File: src/rtl/sobel_pkg.sv
// -----------------------------------------------------------------------------
// sobel_pkg
// Shared definitions for the 3x3 Sobel window path: default frame geometry
// limits, counter width and the window sequencer state encoding. The same
// defaults size the line buffer, so both sides agree on MAX_WIDTH.
// Ports: none (package).
// -----------------------------------------------------------------------------
package sobel_pkg;

    localparam int SOBEL_MAX_WIDTH  = 2100;  // max active pixels per line
    localparam int SOBEL_MAX_HEIGHT = 2100;  // max active lines per frame
    localparam int SOBEL_CNT_W      = 12;    // 2**12 > 2100

    localparam logic [1:0] ST_IDLE      = 2'd0;
    localparam logic [1:0] ST_WAIT_LINE = 2'd1;
    localparam logic [1:0] ST_ACTIVE    = 2'd2;
    localparam logic [1:0] ST_BLANK     = 2'd3;

    typedef enum logic [1:0] {
        IDLE      = ST_IDLE,
        WAIT_LINE = ST_WAIT_LINE,
        ACTIVE    = ST_ACTIVE,
        BLANK     = ST_BLANK
    } sobel_state_t;

endpackage

File: src/rtl/sobel_window_ctrl_if.sv
// -----------------------------------------------------------------------------
// sobel_window_ctrl_if
// Bundles the raw video timing inputs and the window/measurement outputs of
// sobel_window_ctrl.
//   master: drives enable/hsync/vsync/de, observes window and frame status.
//   slave : the sequencer (sobel_window_ctrl).
// Signals: enable, hsync, vsync, de (timing in); win_valid, win_x, win_y,
//   frame_start, frame_done, meas_width, meas_height, fmt_err (status out);
//   frame_cnt, err_cnt only when SOBEL_WCTRL_STATS_EN is defined.
// -----------------------------------------------------------------------------
interface sobel_window_ctrl_if #(
    parameter int CNT_W = sobel_pkg::SOBEL_CNT_W
);
    logic             enable;
    logic             hsync;
    logic             vsync;
    logic             de;
    logic             win_valid;
    logic [CNT_W-1:0] win_x;
    logic [CNT_W-1:0] win_y;
    logic             frame_start;
    logic             frame_done;
    logic [CNT_W-1:0] meas_width;
    logic [CNT_W-1:0] meas_height;
    logic             fmt_err;
`ifdef SOBEL_WCTRL_STATS_EN
    logic [15:0]      frame_cnt;
    logic [15:0]      err_cnt;
`endif

    modport master (
        output enable, hsync, vsync, de,
        input  win_valid, win_x, win_y, frame_start, frame_done,
               meas_width, meas_height, fmt_err
`ifdef SOBEL_WCTRL_STATS_EN
        , input frame_cnt, err_cnt
`endif
    );

    modport slave (
        input  enable, hsync, vsync, de,
        output win_valid, win_x, win_y, frame_start, frame_done,
               meas_width, meas_height, fmt_err
`ifdef SOBEL_WCTRL_STATS_EN
        , output frame_cnt, err_cnt
`endif
    );

endinterface

File: src/rtl/sobel_edge_det.sv
// -----------------------------------------------------------------------------
// sobel_edge_det
// Registers one input and reports its edges against the registered copy.
// Ports: clk, rst (async, active high), sig (input), rise = sig & ~sig_q,
//   fall = ~sig & sig_q (both combinational from the live input).
// -----------------------------------------------------------------------------
module sobel_edge_det (
    input  logic clk,
    input  logic rst,
    input  logic sig,
    output logic rise,
    output logic fall
);

    logic sig_q;

    // NOTE: sequential state uses non-blocking assignments so every register
    // samples pre-edge values regardless of process ordering.
    always_ff @(posedge clk or posedge rst) begin
        if (rst) begin
            sig_q <= 1'b0;
        end else begin
            sig_q <= sig;
        end
    end

    assign rise = sig & ~sig_q;
    assign fall = ~sig & sig_q;

endmodule

File: src/rtl/sobel_window_ctrl.sv
// -----------------------------------------------------------------------------
// sobel_window_ctrl
// Frame/line sequencer for the 3x3 Sobel window. Tracks the input row/column
// of the raw video stream feeding the line buffer, flags cycles where the
// window centre sits on a pixel with a full 3x3 neighbourhood, measures frame
// geometry and reports format errors.
// Ports:
//   clk, rst    pixel clock, asynchronous active-high reset
//   bus (slave) enable/hsync/vsync/de in; win_valid, win_x, win_y,
//               frame_start, frame_done, meas_width, meas_height, fmt_err out
// Optional: define SOBEL_WCTRL_STATS_EN to add frame_cnt (wrapping count of
//   frame_done) and err_cnt (saturating count of fmt_err rising edges).
// -----------------------------------------------------------------------------
module sobel_window_ctrl
    import sobel_pkg::*;
#(
    parameter int MAX_WIDTH  = SOBEL_MAX_WIDTH,
    parameter int MAX_HEIGHT = SOBEL_MAX_HEIGHT,
    parameter int CNT_W      = SOBEL_CNT_W
) (
    input  logic                clk,
    input  logic                rst,
    sobel_window_ctrl_if.slave  bus
);

    localparam logic [CNT_W-1:0] MAX_W_C = CNT_W'(MAX_WIDTH);
    localparam logic [CNT_W-1:0] MAX_H_C = CNT_W'(MAX_HEIGHT);
    localparam logic [CNT_W-1:0] ONE     = CNT_W'(1);
    localparam logic [CNT_W-1:0] TWO     = CNT_W'(2);

    // Edge detectors on the raw timing inputs
    logic vs_rise, vs_fall;
    logic hs_rise, hs_fall;
    logic de_rise, de_fall;

    sobel_edge_det u_vs_det (.clk(clk), .rst(rst), .sig(bus.vsync), .rise(vs_rise), .fall(vs_fall));
    sobel_edge_det u_hs_det (.clk(clk), .rst(rst), .sig(bus.hsync), .rise(hs_rise), .fall(hs_fall));
    sobel_edge_det u_de_det (.clk(clk), .rst(rst), .sig(bus.de),    .rise(de_rise), .fall(de_fall));

    // hsync only confirms line boundaries that de already defines; a line
    // without an hsync edge is legal, so no decision depends on these edges.
    logic unused_edges;
    assign unused_edges = ^{vs_fall, hs_rise, hs_fall, de_rise};

    // Registered state
    sobel_state_t     state_q, state_d;
    logic [CNT_W-1:0] row_q, row_d;          // lines completed in this frame
    logic [CNT_W-1:0] col_q, col_d;          // pixels seen in current line
    logic [CNT_W-1:0] first_w_q, first_w_d;  // width of the first line
    logic             first_ok_q, first_ok_d;
    logic             win_valid_q, win_valid_d;
    logic [CNT_W-1:0] win_x_q, win_x_d;
    logic [CNT_W-1:0] win_y_q, win_y_d;
    logic             frame_start_q, frame_start_d;
    logic             frame_done_q, frame_done_d;
    logic [CNT_W-1:0] meas_w_q, meas_w_d;
    logic [CNT_W-1:0] meas_h_q, meas_h_d;
    logic             fmt_err_q, fmt_err_d;

    // Helper terms
    logic [CNT_W-1:0] pix_col;   // column index of a pixel arriving now
    logic             open_line; // a line is still in progress
    logic [CNT_W-1:0] line_h;    // frame height counting an open line
    logic [CNT_W-1:0] line_w;    // first-line width, open line if unfinished

    always_ff @(posedge clk or posedge rst) begin
        if (rst) begin
            state_q       <= IDLE;
            row_q         <= '0;
            col_q         <= '0;
            first_w_q     <= '0;
            first_ok_q    <= 1'b0;
            win_valid_q   <= 1'b0;
            win_x_q       <= '0;
            win_y_q       <= '0;
            frame_start_q <= 1'b0;
            frame_done_q  <= 1'b0;
            meas_w_q      <= '0;
            meas_h_q      <= '0;
            fmt_err_q     <= 1'b0;
        end else begin
            state_q       <= state_d;
            row_q         <= row_d;
            col_q         <= col_d;
            first_w_q     <= first_w_d;
            first_ok_q    <= first_ok_d;
            win_valid_q   <= win_valid_d;
            win_x_q       <= win_x_d;
            win_y_q       <= win_y_d;
            frame_start_q <= frame_start_d;
            frame_done_q  <= frame_done_d;
            meas_w_q      <= meas_w_d;
            meas_h_q      <= meas_h_d;
            fmt_err_q     <= fmt_err_d;
        end
    end

    // NOTE: every variable written here is given a default first, so no path
    // through the case/if tree can leave one unassigned and infer a latch.
    always_comb begin
        state_d       = state_q;
        row_d         = row_q;
        col_d         = col_q;
        first_w_d     = first_w_q;
        first_ok_d    = first_ok_q;
        win_valid_d   = 1'b0;
        win_x_d       = win_x_q;
        win_y_d       = win_y_q;
        frame_start_d = 1'b0;
        frame_done_d  = 1'b0;
        meas_w_d      = meas_w_q;
        meas_h_d      = meas_h_q;
        fmt_err_d     = fmt_err_q;

        open_line = (state_q == ACTIVE);
        pix_col   = open_line ? col_q : '0;
        line_h    = (open_line && (row_q < MAX_H_C)) ? row_q + ONE : row_q;
        line_w    = first_ok_q ? first_w_q : (open_line ? col_q : '0);

        if (!bus.enable) begin
            state_d = IDLE;
        end else if (vs_rise) begin
            // Frame start wins over any pixel or line end on the same cycle.
            // Measurements only latch if the closing frame had a line, so
            // meas_* always describes a frame that actually carried data.
            if ((state_q != IDLE) && ((row_q != '0) || open_line)) begin
                frame_done_d = 1'b1;
                meas_w_d     = line_w;
                meas_h_d     = line_h;
            end
            frame_start_d = 1'b1;
            fmt_err_d     = 1'b0;
            row_d         = '0;
            first_w_d     = '0;
            first_ok_d    = 1'b0;
            if (bus.de) begin
                state_d = ACTIVE;   // this pixel is (row 0, col 0)
                col_d   = ONE;
            end else begin
                state_d = WAIT_LINE;
                col_d   = '0;
            end
        end else begin
            case (state_q)
                IDLE: begin
                    state_d = IDLE;
                end
                WAIT_LINE, BLANK, ACTIVE: begin
                    if (bus.de) begin
                        state_d = ACTIVE;
                        // A pixel arriving with col already at MAX_WIDTH is one
                        // past the legal line: col saturates and it never
                        // produces a window. Same for rows past MAX_HEIGHT.
                        if (pix_col < MAX_W_C) begin
                            col_d = pix_col + ONE;
                        end else begin
                            col_d     = pix_col;
                            fmt_err_d = 1'b1;
                        end
                        if (row_q >= MAX_H_C) begin
                            fmt_err_d = 1'b1;
                        end
                        // Line buffer centre lags the input by one row and one
                        // column, so the window is complete once r,c >= 2.
                        if ((row_q >= TWO) && (pix_col >= TWO) &&
                            (pix_col < MAX_W_C) && (row_q < MAX_H_C)) begin
                            win_valid_d = 1'b1;
                            win_x_d     = pix_col - ONE;
                            win_y_d     = row_q - ONE;
                        end
                    end else if (open_line && de_fall) begin
                        state_d = BLANK;
                        col_d   = '0;
                        if (row_q < MAX_H_C) begin
                            row_d = row_q + ONE;
                        end
                        if (!first_ok_q) begin
                            first_ok_d = 1'b1;
                            first_w_d  = col_q;
                        end else if (col_q != first_w_q) begin
                            fmt_err_d = 1'b1;
                        end
                    end
                end
            endcase
        end
    end

    assign bus.win_valid   = win_valid_q;
    assign bus.win_x       = win_x_q;
    assign bus.win_y       = win_y_q;
    assign bus.frame_start = frame_start_q;
    assign bus.frame_done  = frame_done_q;
    assign bus.meas_width  = meas_w_q;
    assign bus.meas_height = meas_h_q;
    assign bus.fmt_err     = fmt_err_q;

`ifdef SOBEL_WCTRL_STATS_EN
    logic [15:0] frame_cnt_q;
    logic [15:0] err_cnt_q;

    // Counters advance with the same edge that raises frame_done / fmt_err,
    // and survive frame starts; only rst clears them.
    always_ff @(posedge clk or posedge rst) begin
        if (rst) begin
            frame_cnt_q <= '0;
            err_cnt_q   <= '0;
        end else begin
            if (frame_done_d) begin
                frame_cnt_q <= frame_cnt_q + 16'd1;
            end
            if (fmt_err_d && !fmt_err_q && (err_cnt_q != 16'hFFFF)) begin
                err_cnt_q <= err_cnt_q + 16'd1;
            end
        end
    end

    assign bus.frame_cnt = frame_cnt_q;
    assign bus.err_cnt   = err_cnt_q;
`endif

endmodule

File: src/flat_wrapper.sv
// flat-port wrapper written by rule: the top's interface ports become plain ports
module sobel_window_ctrl_flat import sobel_pkg::*;
#(
    parameter int MAX_WIDTH  = SOBEL_MAX_WIDTH,
    parameter int MAX_HEIGHT = SOBEL_MAX_HEIGHT,
    parameter int CNT_W      = SOBEL_CNT_W
)
  (clk, rst, bus_enable, bus_hsync, bus_vsync, bus_de, bus_win_valid, bus_win_x, bus_win_y, bus_frame_start, bus_frame_done, bus_meas_width, bus_meas_height, bus_fmt_err);
  sobel_window_ctrl_if #(.CNT_W(CNT_W)) bus_i ();
  input  logic clk;
  input  logic rst;
  input wire logic [$bits(bus_i.enable)-1:0] bus_enable;
  input wire logic [$bits(bus_i.hsync)-1:0] bus_hsync;
  input wire logic [$bits(bus_i.vsync)-1:0] bus_vsync;
  input wire logic [$bits(bus_i.de)-1:0] bus_de;
  output wire logic [$bits(bus_i.win_valid)-1:0] bus_win_valid;
  output wire logic [$bits(bus_i.win_x)-1:0] bus_win_x;
  output wire logic [$bits(bus_i.win_y)-1:0] bus_win_y;
  output wire logic [$bits(bus_i.frame_start)-1:0] bus_frame_start;
  output wire logic [$bits(bus_i.frame_done)-1:0] bus_frame_done;
  output wire logic [$bits(bus_i.meas_width)-1:0] bus_meas_width;
  output wire logic [$bits(bus_i.meas_height)-1:0] bus_meas_height;
  output wire logic [$bits(bus_i.fmt_err)-1:0] bus_fmt_err;
  assign bus_i.enable = bus_enable;
  assign bus_i.hsync = bus_hsync;
  assign bus_i.vsync = bus_vsync;
  assign bus_i.de = bus_de;
  assign bus_win_valid = bus_i.win_valid;
  assign bus_win_x = bus_i.win_x;
  assign bus_win_y = bus_i.win_y;
  assign bus_frame_start = bus_i.frame_start;
  assign bus_frame_done = bus_i.frame_done;
  assign bus_meas_width = bus_i.meas_width;
  assign bus_meas_height = bus_i.meas_height;
  assign bus_fmt_err = bus_i.fmt_err;
  sobel_window_ctrl #(.MAX_WIDTH(MAX_WIDTH), .MAX_HEIGHT(MAX_HEIGHT), .CNT_W(CNT_W)) u_core (.clk(clk), .rst(rst), .bus(bus_i));
endmodule
File: config.mk
export PLATFORM = asap7
export DESIGN_NAME = sobel_window_ctrl_flat
export DESIGN_NICKNAME = d
export VERILOG_FILES = /design/src/rtl/sobel_pkg.sv /design/src/rtl/sobel_window_ctrl_if.sv /design/src/rtl/sobel_edge_det.sv /design/src/rtl/sobel_window_ctrl.sv /design/src/flat_wrapper.sv
export SDC_FILE = /design/constraint.sdc
export NUM_CORES = 1
export LEC_CHECK = 0
export ABC_AREA = 1
export BUFFER_PORTS_ARGS = -buffer_cell BUFx2_ASAP7_75t_R
export CAP_MARGIN = 0
export CORE_AREA = 2.5 2.5 15.9 16.1
export CORNER = WC
export DETAILED_ROUTE_END_ITERATION = 7
export DIE_AREA = 0 0 18.4 18.6
export GPL_TIMING_DRIVEN = 0
export PLACE_DENSITY = 0.7
export SYNTH_ARGS = -nofsm -noshare
export SYNTH_HDL_FRONTEND = slang
export SYNTH_SLANG_ARGS = --single-unit
export TNS_END_PERCENT = 10
File: constraint.sdc
# times in ps, capacitances in fF
create_clock -name clk -period 810 [get_ports clk]
set_input_delay 121.5 -clock clk [delete_from_list [all_inputs] [get_ports clk]]
set_output_delay 121.5 -clock clk [all_outputs]
set_load 2 [all_outputs]
* Yosys cells after proc, flatten, opt, wreduce, memory -nomap -nowiden
Index checks and enable logic that the tools add are counted.
Cells by class: add/sub/neg operators 4, muxes and demuxes 47, reductions and logical operators 24, bitwise gates (word level) 5, $lt $le $gt $ge 5, eq/ne operators 8
Operators with widths (count):
- 12-bit 2-to-1 mux | 18
- 12-bit by 1-bit adder with 12-bit output, second input constant | 2
- 12-bit by 2-bit greater-or-equal comparator with 1-bit output, second input constant | 2
- 12-bit less-than comparator, second input constant | 2
- 12-bit by 1-bit subtractor with 12-bit output, second input constant | 2
- 1-bit 2-to-1 mux | 23
- 5-bit AND reduction | 3
- 12-bit greater-or-equal comparator, second input constant | 1
- 12-bit != test | 1
- 12-bit nonzero test | 1
- 2-bit 2-to-1 mux | 5
- 3-bit nonzero test | 3
- 2-bit nonzero test | 4
- 1-bit logical AND | 6
- 3-bit AND reduction | 2
- 6-bit AND reduction | 1
- 5-bit by 4-bit != test with 1-bit output, second input constant | 1
- 2-bit == test, second input constant | 2
- 4-bit != test, second input constant | 1
- 2-bit case mux with 2 select lines | 1
- 4-bit AND reduction | 1
- 1-bit inverter | 3
- 3-bit OR reduction | 1
- 1-bit AND | 2
- 5 further kinds | 5
Storage, ports and cells: output and inout port bits 52, word-level logic and storage cells 108, input port bits 6, bits in registers 93

* Longest topological paths before layout
Gate-level depths: netlist of the first run.
depth in word-level cells 11, depth in mapped cells 10, depth with buffers taken out 10

* Hierarchy
From an unflattened synthesis of the first run, not the netlist that was laid out.
Second synthesis, totals: cells, all modules 675, area total of the unflattened synthesis 91.096 sq um
Modules (own cells, without submodules):
- sobel_window_ctrl | cells an instance 665, area an instance 89.696 sq um, times used 1
- sobel_edge_det | cells an instance 5, area an instance 0.700 sq um, times used 2

* Worst setup path before layout of the first run
No wires, ideal clock.
kind reg-to-reg, from register u_core.state_q[0], to register u_core.win_x_q[0], in the netlist u_core.bus.win_x[0], data required time 771.9 ps, stages on the path, launching flop included 11, path buffers 1, path slack 297.3 ps, clock period less this slack 512.7 ps, data arrival time 474.6 ps, setup time 38.1 ps, path through DFFASRHQNx1 -> INVx4 -> NOR2x2 -> NAND3x2 -> INVx4 -> NAND2x2 -> INVx2 -> OAI21x1 -> NAND3x2 -> BUFx12f -> OAI21x1
On the way: longest elaborated chain between the ends 7, elaborated cells between the ends (all ways) 12, classes of those cells add/sub: 1; order compare: 2; eq/ne: 3; mux: 1; reduce/logical: 5
Ends and longest elaborated chain:
- from (decl) | line sobel_window_ctrl.sv:46 | sobel_state_t state_q, state_d;
- from (signal assigned) | line sobel_window_ctrl.sv:82 | state_q <= state_d;
- 2-bit == test | line sobel_window_ctrl.sv:115, sobel_window_ctrl.sv:144
- 12-bit 2-to-1 mux | line sobel_window_ctrl.sv:116 | pix_col = open_line ? col_q : '0;
- 12-bit by 2-bit greater-or-equal comparator with 1-bit output | line sobel_window_ctrl.sv:165 | if ((row_q >= TWO) && (pix_col >= TWO) &&
- 1-bit logical AND (2 in series) | line sobel_window_ctrl.sv:165
- 1-bit logical AND | line sobel_window_ctrl.sv:166 | (pix_col < MAX_W_C) && (row_q < MAX_H_C)) begin
- 5-bit AND reduction (no source line)
- to (signal assigned) | line sobel_window_ctrl.sv:88 | win_x_q <= win_x_d;
- to (decl) | line sobel_window_ctrl.sv:52 | logic [CNT_W-1:0] win_x_q, win_x_d;
Parallel ways exist; a longest one is shown, timed or not. A chain may end at the register's enable or synchronous reset.

* Worst setup path in the final report of the first run
from register u_core.state_q[1], to register u_core.win_x_q[0], in the netlist u_core.bus.win_x[0]
The elaborated chain is that of the path after synthesis.

==> flow_summary.ini, run 1 <==
[cells_and_area]
layout_commonest_cell = INVx1
area_growth_pct = 15.3
utilization_pct = 57.6
design.final.nets = 819
most-common-layout-cells = 111 x INVx1, 93 x DFFASRHQNx1, 93 x TIEHIx1
n_antenna_cell = 0
layout-drive-gt1-share_pct = 23.6

[floorplanning]
row_count = 49
initial_core_util_pct = 50.0
ios = 58
die_w_um = 18.4
chipHeight_um = 18.6
die_area_um2 = 342
core_area_um2 = 176

[drt]
first_pass_iters = 5
via_per_inst = 6.60
wirelength_mm = 1.82
wl_per_cell_um = 1.99
drc_errors = 0
drtIter0Drc = 141
vias = 6046
ant_nets = 0

[placement]
gp_congestion = 0.593
dp_hpwl_mm = 1.46
dpl_worst_slack_ps = 242
io_buffers = 56

[min_path]
hold-path-cell-count = 1
hp-class = primary input to flop

[critical_path]
worstSetupEndpointType = flop
startpoint = u_core.state_q[1]$_DFFE_PP0P_
cp_slowest_cell = DFFASRHQNx1
cp_data_required_time_ps = 878
crit_top_cell = OAI21x1
r2r_cells = 9
worstSetupPathType = flop to flop
r2r_start = u_core.state_q[1]$_DFFE_PP0P_
slowest_delay_ps = 134
crit_arrival_ps = 648
crit_end = u_core.bus.win_x[0]$_DFFE_PP0P_
critical_path.startpoint_type = flop
crit_chain = INVx2 > NAND2x2 > NOR2x2 > INVx1 > NAND2x1 > OAI21x1 > NAND3x2 > BUFx12f > OAI21x1
cp_max_fo = 10
reg2reg_to = u_core.bus.win_x[0]$_DFFE_PP0P_
r2r_slack_ps = 230

[yosys]
syn_avg_cell_area_um2 = 0.135
async_flop_share_pct = 100
synthFlopType = DFFASRHQNx1
ys_seq_area_share_pct = 40.0
syn_inst = 652
synth_cell_types = 30
synthesis.area_um2 = 88.2
yosys_warnings = 1
ys_seq_elements = 93

[clock_tree]
postCtsHoldBufs = 0
cts_root_buf = BUFx4
clk_pin_slew_ps = 45
ctsResizeCount = 0
post-cts-setup-buffers = 0
htreeDepth = 3
clock_latency_ps = 100
cts_buffers = 9
clk_path_buf_depth = 2
cts_num_sinks = 93
tritoncts = built

[power]
switchingPower_w = 0.000131
p_leak_nw = 1120
intPower_w = 0.000184
power.density_nw_per_um2 = 3120
comb_power_share_pct = 46.0
ir_drop_uv = 1610
switching_share_pct = 41.4
seqPwrFrac_pct = 34.7
total_power_w = 0.000317
power_frac_clock_pct = 19.3

[timing]
min_period_over_period_pct = 71.6
drv_slew = 0
setup_tns_ps = 0
rsz0062_at_grt = false
setup_slack_ps = 230
setup_viol = 0
fin_skew_ps = 8.62
finalCriticalPeriod_ps = 580
slew_headroom_pct = 43.1
hold_viol = 0
max_freq_mhz = 1730
worst_slew_pin_slew_ps = 182

[status]
status = complete, no violations

[run]
cap_violations = 0

[global_routing]
gr-total-overflow = 0
grt_pass1_wl_mm = 2.90
grt_pass1_vias = 5515
track_usage_pct = 6.50
grt_max_degree = 40
## flip-flops by register name (all words and copies together) (netlist names)
name / count
u_core.bus.frame_start: 1
u_core.first_ok_q: 1
u_core.bus.frame_done: 1
u_core.bus.win_y: 12
u_core.col_q: 12
u_core.bus.win_valid: 1
u_core.u_de_det.sig_q: 1
u_core.state_q: 2
u_core.u_vs_det.sig_q: 1
u_core.bus.meas_height: 12
u_core.row_q: 12
u_core.bus.meas_width: 12
u_core.first_w_q: 12
u_core.bus.win_x: 12
u_core.bus.fmt_err: 1
## layer usage
| layer | track usage, % | routed length [um] |
|---|---|---|
| M4 | 1.71 | 166 |
| M5 | 1.67 | 37 |
| M6 | 0 | 0 |
| M3 | 12.2 | 848 |
| M7 | 0 | 0 |
| M2 | 16.1 | 766 |
## worst min path at each step
stage	start	end
after floorplan	u_core.bus.meas_height[2]$_DFFE_PP0P_	u_core.bus.meas_height[2]$_DFFE_PP0P_
after CTS	bus_vsync	u_core.u_vs_det.sig_q$_DFF_PP0_
after global placement	u_core.bus.meas_height[4]$_DFFE_PP0P_	u_core.bus.meas_height[4]$_DFFE_PP0P_
after detailed placement	u_core.bus.meas_height[3]$_DFFE_PP0P_	u_core.bus.meas_height[3]$_DFFE_PP0P_
final	bus_vsync	u_core.u_vs_det.sig_q$_DFF_PP0_
after global routing	bus_vsync	u_core.u_vs_det.sig_q$_DFF_PP0_
## critical path: cells and delay by family (launching register included)
family                 cells  cell delay (ps)
and+or+nand+nor            4              175
buffers and inverters      3              127
AOI/OAI and AO/OA          2              109
DFF                        1              134
## logic make-up after synthesis
family	share of synthesized area (%)
flip-flops	40.0
buffers and inverters	8.98
XOR/XNOR	7.28
other	0.0496
AND/OR/NAND/NOR	20.7
AO/OA/AOI/OAI	23.0
## final cells by class
type	count	area [um^2]
clock buffer	9	0.919
multi-input combinational	410	44.9
tap	98	2.86
clock inverter	7	0.919
buffer	30	2.61
timing repair buffer	58	4.72
tie	93	4.07
inverter	118	5.35
sequential	93	35.3
fill	975	74.8
## cell usage after synthesis (3+ instances only)
| library cell | count | area [um^2] |
|---|---|---|
| INVx1 | 112 | 4.90 |
| DFFASRHQNx1 | 93 | 35.3 |
| OAI21x1 | 87 | 10.1 |
| NOR2x1 | 66 | 5.77 |
| AO21x1 | 44 | 3.85 |
| NAND2x1 | 44 | 3.85 |
| XOR2x2 | 32 | 5.13 |
| BUFx2 | 25 | 1.82 |
| AND2x2 | 20 | 1.75 |
| AND3x1 | 20 | 1.75 |
| AOI21x1 | 16 | 1.87 |
| OR3x1 | 14 | 1.22 |
| OA21x2 | 12 | 1.22 |
| OAI22x1 | 11 | 1.60 |
| NAND3x1 | 9 | 1.44 |
| XNOR2x2 | 8 | 1.28 |
| AO22x1 | 6 | 0.787 |
| AND4x1 | 4 | 0.408 |
| INVx2 | 4 | 0.233 |
| NAND2x2 | 4 | 0.583 |
| BUFx3 | 3 | 0.262 |
| NOR2x2 | 3 | 0.437 |
| NOR3x1 | 3 | 0.481 |
## power groups by stage
stage	clock (W)	combinational (W)	sequential [W]
detailed placement	0	0.000147	0.000113
floorplan	0	0.000119	0.000111
global placement	0	0.000145	0.000112
CTS	0.0000618	0.000147	0.000110
finish	0.0000612	0.000146	0.000110
global route	0.0000655	0.000154	0.000111
## per-stage QoR
step | instance area (um^2) | cells | hold WS, ps
floorplan | 92.2 | 744 | 79.5
global placement | 99.1 | 898 | 82.7
detailed placement | 99.8 | 900 | 84.2
CTS | 102 | 916 | 19.5
global route | 102 | 916 | 14.2
finish | 102 | 916 | 22.9
Power figures use the tool's default switching activity.
==> run 2: changes to the inputs <==
PLACE_DENSITY = 0.72   (was 0.7)
clock period = 490 ps   (was 810 ps; I/O delays follow)
==> flow_summary.ini, run 2 (synthesis results as in run 1) <==
[timing]
max_freq_mhz = 2060
rsz0062_at_grt = true
hold_viol = 0
slew_headroom_pct = 61.2
worst_slew_pin_slew_ps = 124
drv_slew = 0
fin_skew_ps = 7.20
setup_viol = 0
min_period_over_period_pct = 99.2
finalCriticalPeriod_ps = 486

[critical_path]
crit_arrival_ps = 559
worstSetupEndpointType = flop
cp_max_fo = 8
critical_path.startpoint_type = flop
worstSetupPathType = flop to flop
cp_data_required_time_ps = 563

[floorplanning]
die_area_um2 = 342
die_w_um = 18.4
chipHeight_um = 18.6
initial_core_util_pct = 50.0
row_count = 49
ios = 58
core_area_um2 = 176

[placement]
io_buffers = 56
dp_hpwl_mm = 1.45
place_area_um2 = 99.8
gp_congestion = 0.559

[global_routing]
track_usage_pct = 6.55
grt_pass1_wl_mm = 2.94
gr-total-overflow = 0
grt_max_degree = 34
grt_pass1_vias = 5811

[drt]
drtIter0Drc = 102
via_per_inst = 6.48
drc_errors = 0
first_pass_iters = 4
wirelength_mm = 1.85
vias = 6145
ant_nets = 0
wl_per_cell_um = 1.94

[cells_and_area]
most-common-layout-cells = 106 x INVx1, 94 x BUFx2, 93 x DFFASRHQNx1, 93 x TIEHIx1, 87 x OAI21x1
utilization_pct = 59.8
n_antenna_cell = 0
final_area_um2 = 105
area_growth_pct = 19.6
design.final.nets = 852
layout-drive-gt1-share_pct = 28.2
layout_commonest_cell = INVx1

[min_path]
hp-class = primary input to flop

[status]
status = complete, no violations

[power]
ir_drop_uv = 2040
p_leak_nw = 1210
power.density_nw_per_um2 = 5040

[clock_tree]
clk_pin_slew_ps = 44
tritoncts = built
cts_buffers = 9
clk_path_buf_depth = 2
htreeDepth = 3
clock_latency_ps = 98
cts_root_buf = BUFx4
cts_num_sinks = 93

[run]
cap_violations = 0
[run 2: metal layers]
| layer | share of wire (%) | global-route usage, % | wire, um |
|---|---|---|---|
| M2 | 34 | 13.2 | 630 |
| M3 | 56 | 15.0 | 1030 |
| M4 | 8.2 | 1.85 | 151 |
| M5 | 1.8 | 1.34 | 34 |
| M6 | 0 | 0 | 0 |
| M7 | 0 | 0 | 0 |
[run 2: critical path, cell delays in order (launching register included)]
cell	delay, ps
DFFASRHQNx1	111
BUFx3	45
INVx2	18
NAND2x2	35
NOR2x2	42
NOR3x2	41
AOI21x1	34
BUFx2	48
NOR2x1	26
INVx1	19
OAI21x1	17
OAI21x1	22
[run 2: per-stage QoR]
stage	setup WS (ps)	TNS (ps)	total power, W	instances	hold WS [ps]
after floorplan	-22.4	-2032	0.000380	744	54.6
after global placement	-167	-17273	0.000425	898	82.3
after detailed placement	-78.9	-2308	0.000428	900	82.1
after CTS	-16.8	-199	0.000530	936	8.51
after global routing	-18.0	-327	0.000555	949	5.77
final	4.15	0	0.000532	949	11.2
[run 2: path summary, 6_finish.rpt]
| check | cells after the start | startpoint | slack [ps] | to |
|---|---|---|---|---|
| min in group asynchronous | 3 | rst | 19 | u_core.bus.meas_height[4]$_DFFE_PP0P_ |
| setup reg to reg | 11 | u_core.state_q[1]$_DFFE_PP0P_ | 4 | u_core.col_q[9]$_DFFE_PP0P_ |
| hold / removal | 2 | bus_de | 11 | u_core.u_de_det.sig_q$_DFF_PP0_ |
| hold reg to reg | 1 | u_core.bus.meas_height[6]$_DFFE_PP0P_ | 82 | u_core.bus.meas_height[6]$_DFFE_PP0P_ |
| max in group asynchronous | 5 | rst | 306 | u_core.bus.win_x[6]$_DFFE_PP0P_ |
| setup / recovery | 11 | u_core.state_q[1]$_DFFE_PP0P_ | 4 | u_core.col_q[9]$_DFFE_PP0P_ |
[run 2: repair_timing]
| action | CTS | global route |
|---|---|---|
| gates resized for setup | 14 | 23 |
| endpoints found under the setup margin | 65 | 75 |
| setup buffers | 16 | 13 |
| pin swaps | 5 | 6 |
| hold buffers | 4 | 0 |
| hold endpoints to repair | 34 | 0 |
[run 2: report_power, final]
part	total (W)	switching (W)	internal, W
sequential	0.000180	0.0000186	0.000161
combinational	0.000250	0.000133	0.000115
clock	0.000102	0.0000645	0.0000370
total	0.000532	0.000217	0.000314
[run 2: area by class of cell]
type / instances / area (um^2)
Sequential cell: 93 / 35.3
Buffer: 30 / 3.03
Clock buffer: 10 / 1.09
Multi-Input combinational cell: 410 / 45.5
Tap cell: 98 / 2.86
Fill cell: 974 / 71.0
Inverter: 118 / 5.44
Clock inverter: 6 / 0.773
Tie cell: 93 / 4.07
Timing Repair Buffer: 91 / 7.44
==> run 3: changes to the inputs <==
==> constraint.sdc (replaced) <==
# times in ps, capacitances in fF
create_clock -name clk -period 490 [get_ports clk]
set_input_delay 49 -clock clk [delete_from_list [all_inputs] [get_ports clk]]
set_output_delay 49 -clock clk [all_outputs]
set_load 2 [all_outputs]
==> flow_summary.ini, run 3 (synthesis results as in run 1) <==
[clock_tree]
clk_pin_slew_ps = 41
clk_path_buf_depth = 2
cts_buffers = 9
cts_num_sinks = 93
clock_latency_ps = 98
htreeDepth = 3
cts_root_buf = BUFx4
tritoncts = built

[drt]
vias = 6264
via_per_inst = 6.55
wl_per_cell_um = 1.98
drtIter0Drc = 134
wirelength_mm = 1.89
first_pass_iters = 2
drc_errors = 0
ant_nets = 0

[global_routing]
track_usage_pct = 6.51
grt_pass1_wl_mm = 2.90
grt_pass1_vias = 5514
grt_max_degree = 38
gr-total-overflow = 0

[critical_path]
r2r_start = u_core.state_q[0]$_DFFE_PP0P_
reg2reg_to = u_core.row_q[0]$_DFFE_PP0P_
r2r_cells = 11
cp_max_fo = 9
crit_arrival_ps = 554
critical_path.startpoint_type = flop
cp_data_required_time_ps = 561
r2r_slack_ps = 7
worstSetupEndpointType = flop
worstSetupPathType = flop to flop

[cells_and_area]
design.final.nets = 859
most-common-layout-cells = 105 x INVx1, 101 x BUFx2, 93 x DFFASRHQNx1, 93 x TIEHIx1, 87 x OAI21x1
layout_commonest_cell = INVx1
fin_cells = 956
fillers = 941
layout-drive-gt1-share_pct = 28.9
n_antenna_cell = 0
final_area_um2 = 106
area_growth_pct = 20.3

[timing]
rsz0062_at_grt = true
fin_skew_ps = 7.67
setup_viol = 0
worst_slew_pin_slew_ps = 139
slew_headroom_pct = 56.7
finalCriticalPeriod_ps = 483
drv_slew = 0
max_freq_mhz = 2070
hold_viol = 0
min_period_over_period_pct = 98.6

[floorplanning]
die_w_um = 18.4
initial_core_util_pct = 50.0
row_count = 49
core_area_um2 = 176
die_area_um2 = 342
ios = 58
chipHeight_um = 18.6

[min_path]
hold_end = u_core.u_de_det.sig_q$_DFF_PP0_
hold-path-cell-count = 3
hp-class = primary input to flop
min-delay-start = bus_de

[power]
ir_drop_uv = 2450
power.density_nw_per_um2 = 5070
p_leak_nw = 1240

[placement]
io_buffers = 56
post-place-cells = 900
place_area_um2 = 99.8
gp_congestion = 0.583
dp_hpwl_mm = 1.45

[status]
status = complete, no violations

[run]
cap_violations = 0
==> run 3: final cells by class <==
type                    instances  area (um^2)  area share (%)
plain buffers                  30         3.09            2.92
clock inverters                 4        0.350           0.330
flip-flops and latches         93         35.3            33.3
inverters                     118         5.45            5.14
tie cells                      93         4.07            3.84
clock buffers                  12         1.40            1.32
well taps                      98         2.86            2.70
repair buffers                 98         8.11            7.65
multi-input cells             410         45.4            42.9
==> run 3: worst max-delay path, stage by stage (launching register included) <==
cell,delay (ps)
DFFASRHQNx1,109
BUFx3,43
INVx4,19
NOR2x2,31
BUFx3,39
NAND2x1,28
OAI21x1,27
NAND2x1,36
AO21x1,34
BUFx6f,33
AND2x2,32
AO21x1,22
==> run 3: worst max-delay path by stage <==
stage	start	to	slack, ps	cells after the start
after floorplan	u_core.state_q[0]$_DFFE_PP0P_	u_core.bus.win_x[0]$_DFFE_PP0P_	-23	10
after global placement	rst	u_core.first_w_q[7]$_DFFE_PP0P_	-146	2
after detailed placement	u_core.state_q[0]$_DFFE_PP0P_	u_core.bus.win_x[4]$_DFFE_PP0P_	-85	10
after CTS	u_core.state_q[0]$_DFFE_PP0P_	u_core.bus.win_y[0]$_DFFE_PP0P_	-12	9
after global routing	u_core.state_q[0]$_DFFE_PP0P_	u_core.bus.win_x[0]$_DFFE_PP0P_	-10	11
final	u_core.state_q[0]$_DFFE_PP0P_	u_core.row_q[0]$_DFFE_PP0P_	7	11
==> run 3: stage by stage <==
stage	total power (W)	utilization (%)	setup TNS (ps)	setup slack, ps	hold WS, ps
after floorplan	0.000379	-	-425	-22.7	30.1
after global placement	0.000424	56.2	-15674	-146	61.7
after detailed placement	0.000428	56.6	-2809	-85.3	62.3
after CTS	0.000536	58.5	-230	-12.1	2.72
after global routing	0.000559	60.1	-139	-9.68	10.0
final	0.000537	60.1	0	6.71	16.1
==> run 3: timing repair <==
item                                    CTS  global route
endpoints found under the setup margin   72            76
hold buffers                              7             1
endpoints found under the hold margin    36             1
resized for setup                        14            31
pin swaps                                 4            21
setup buffers                            12            18
gates cloned                              0             2
==> run 3: per-layer routing <==
| metal | wire (um) | vias to the layer above | track usage [%] |
|---|---|---|---|
| M1 | - | 2376 | - |
| M2 | 758 | 3463 | 15.9 |
| M3 | 912 | 388 | 12.7 |
| M4 | 186 | 37 | 1.53 |
| M5 | 33 | 0 | 1.43 |
| M6 | 0 | 0 | 0 |
| M7 | 0 | - | 0 |
==> run 3: where the power goes <==
part | switching [W] | internal [W] | leakage [nW]
combinational | 0.000135 | 0.000116 | 1020
sequential | 0.0000181 | 0.000161 | 183
clock | 0.0000613 | 0.0000443 | 29.9
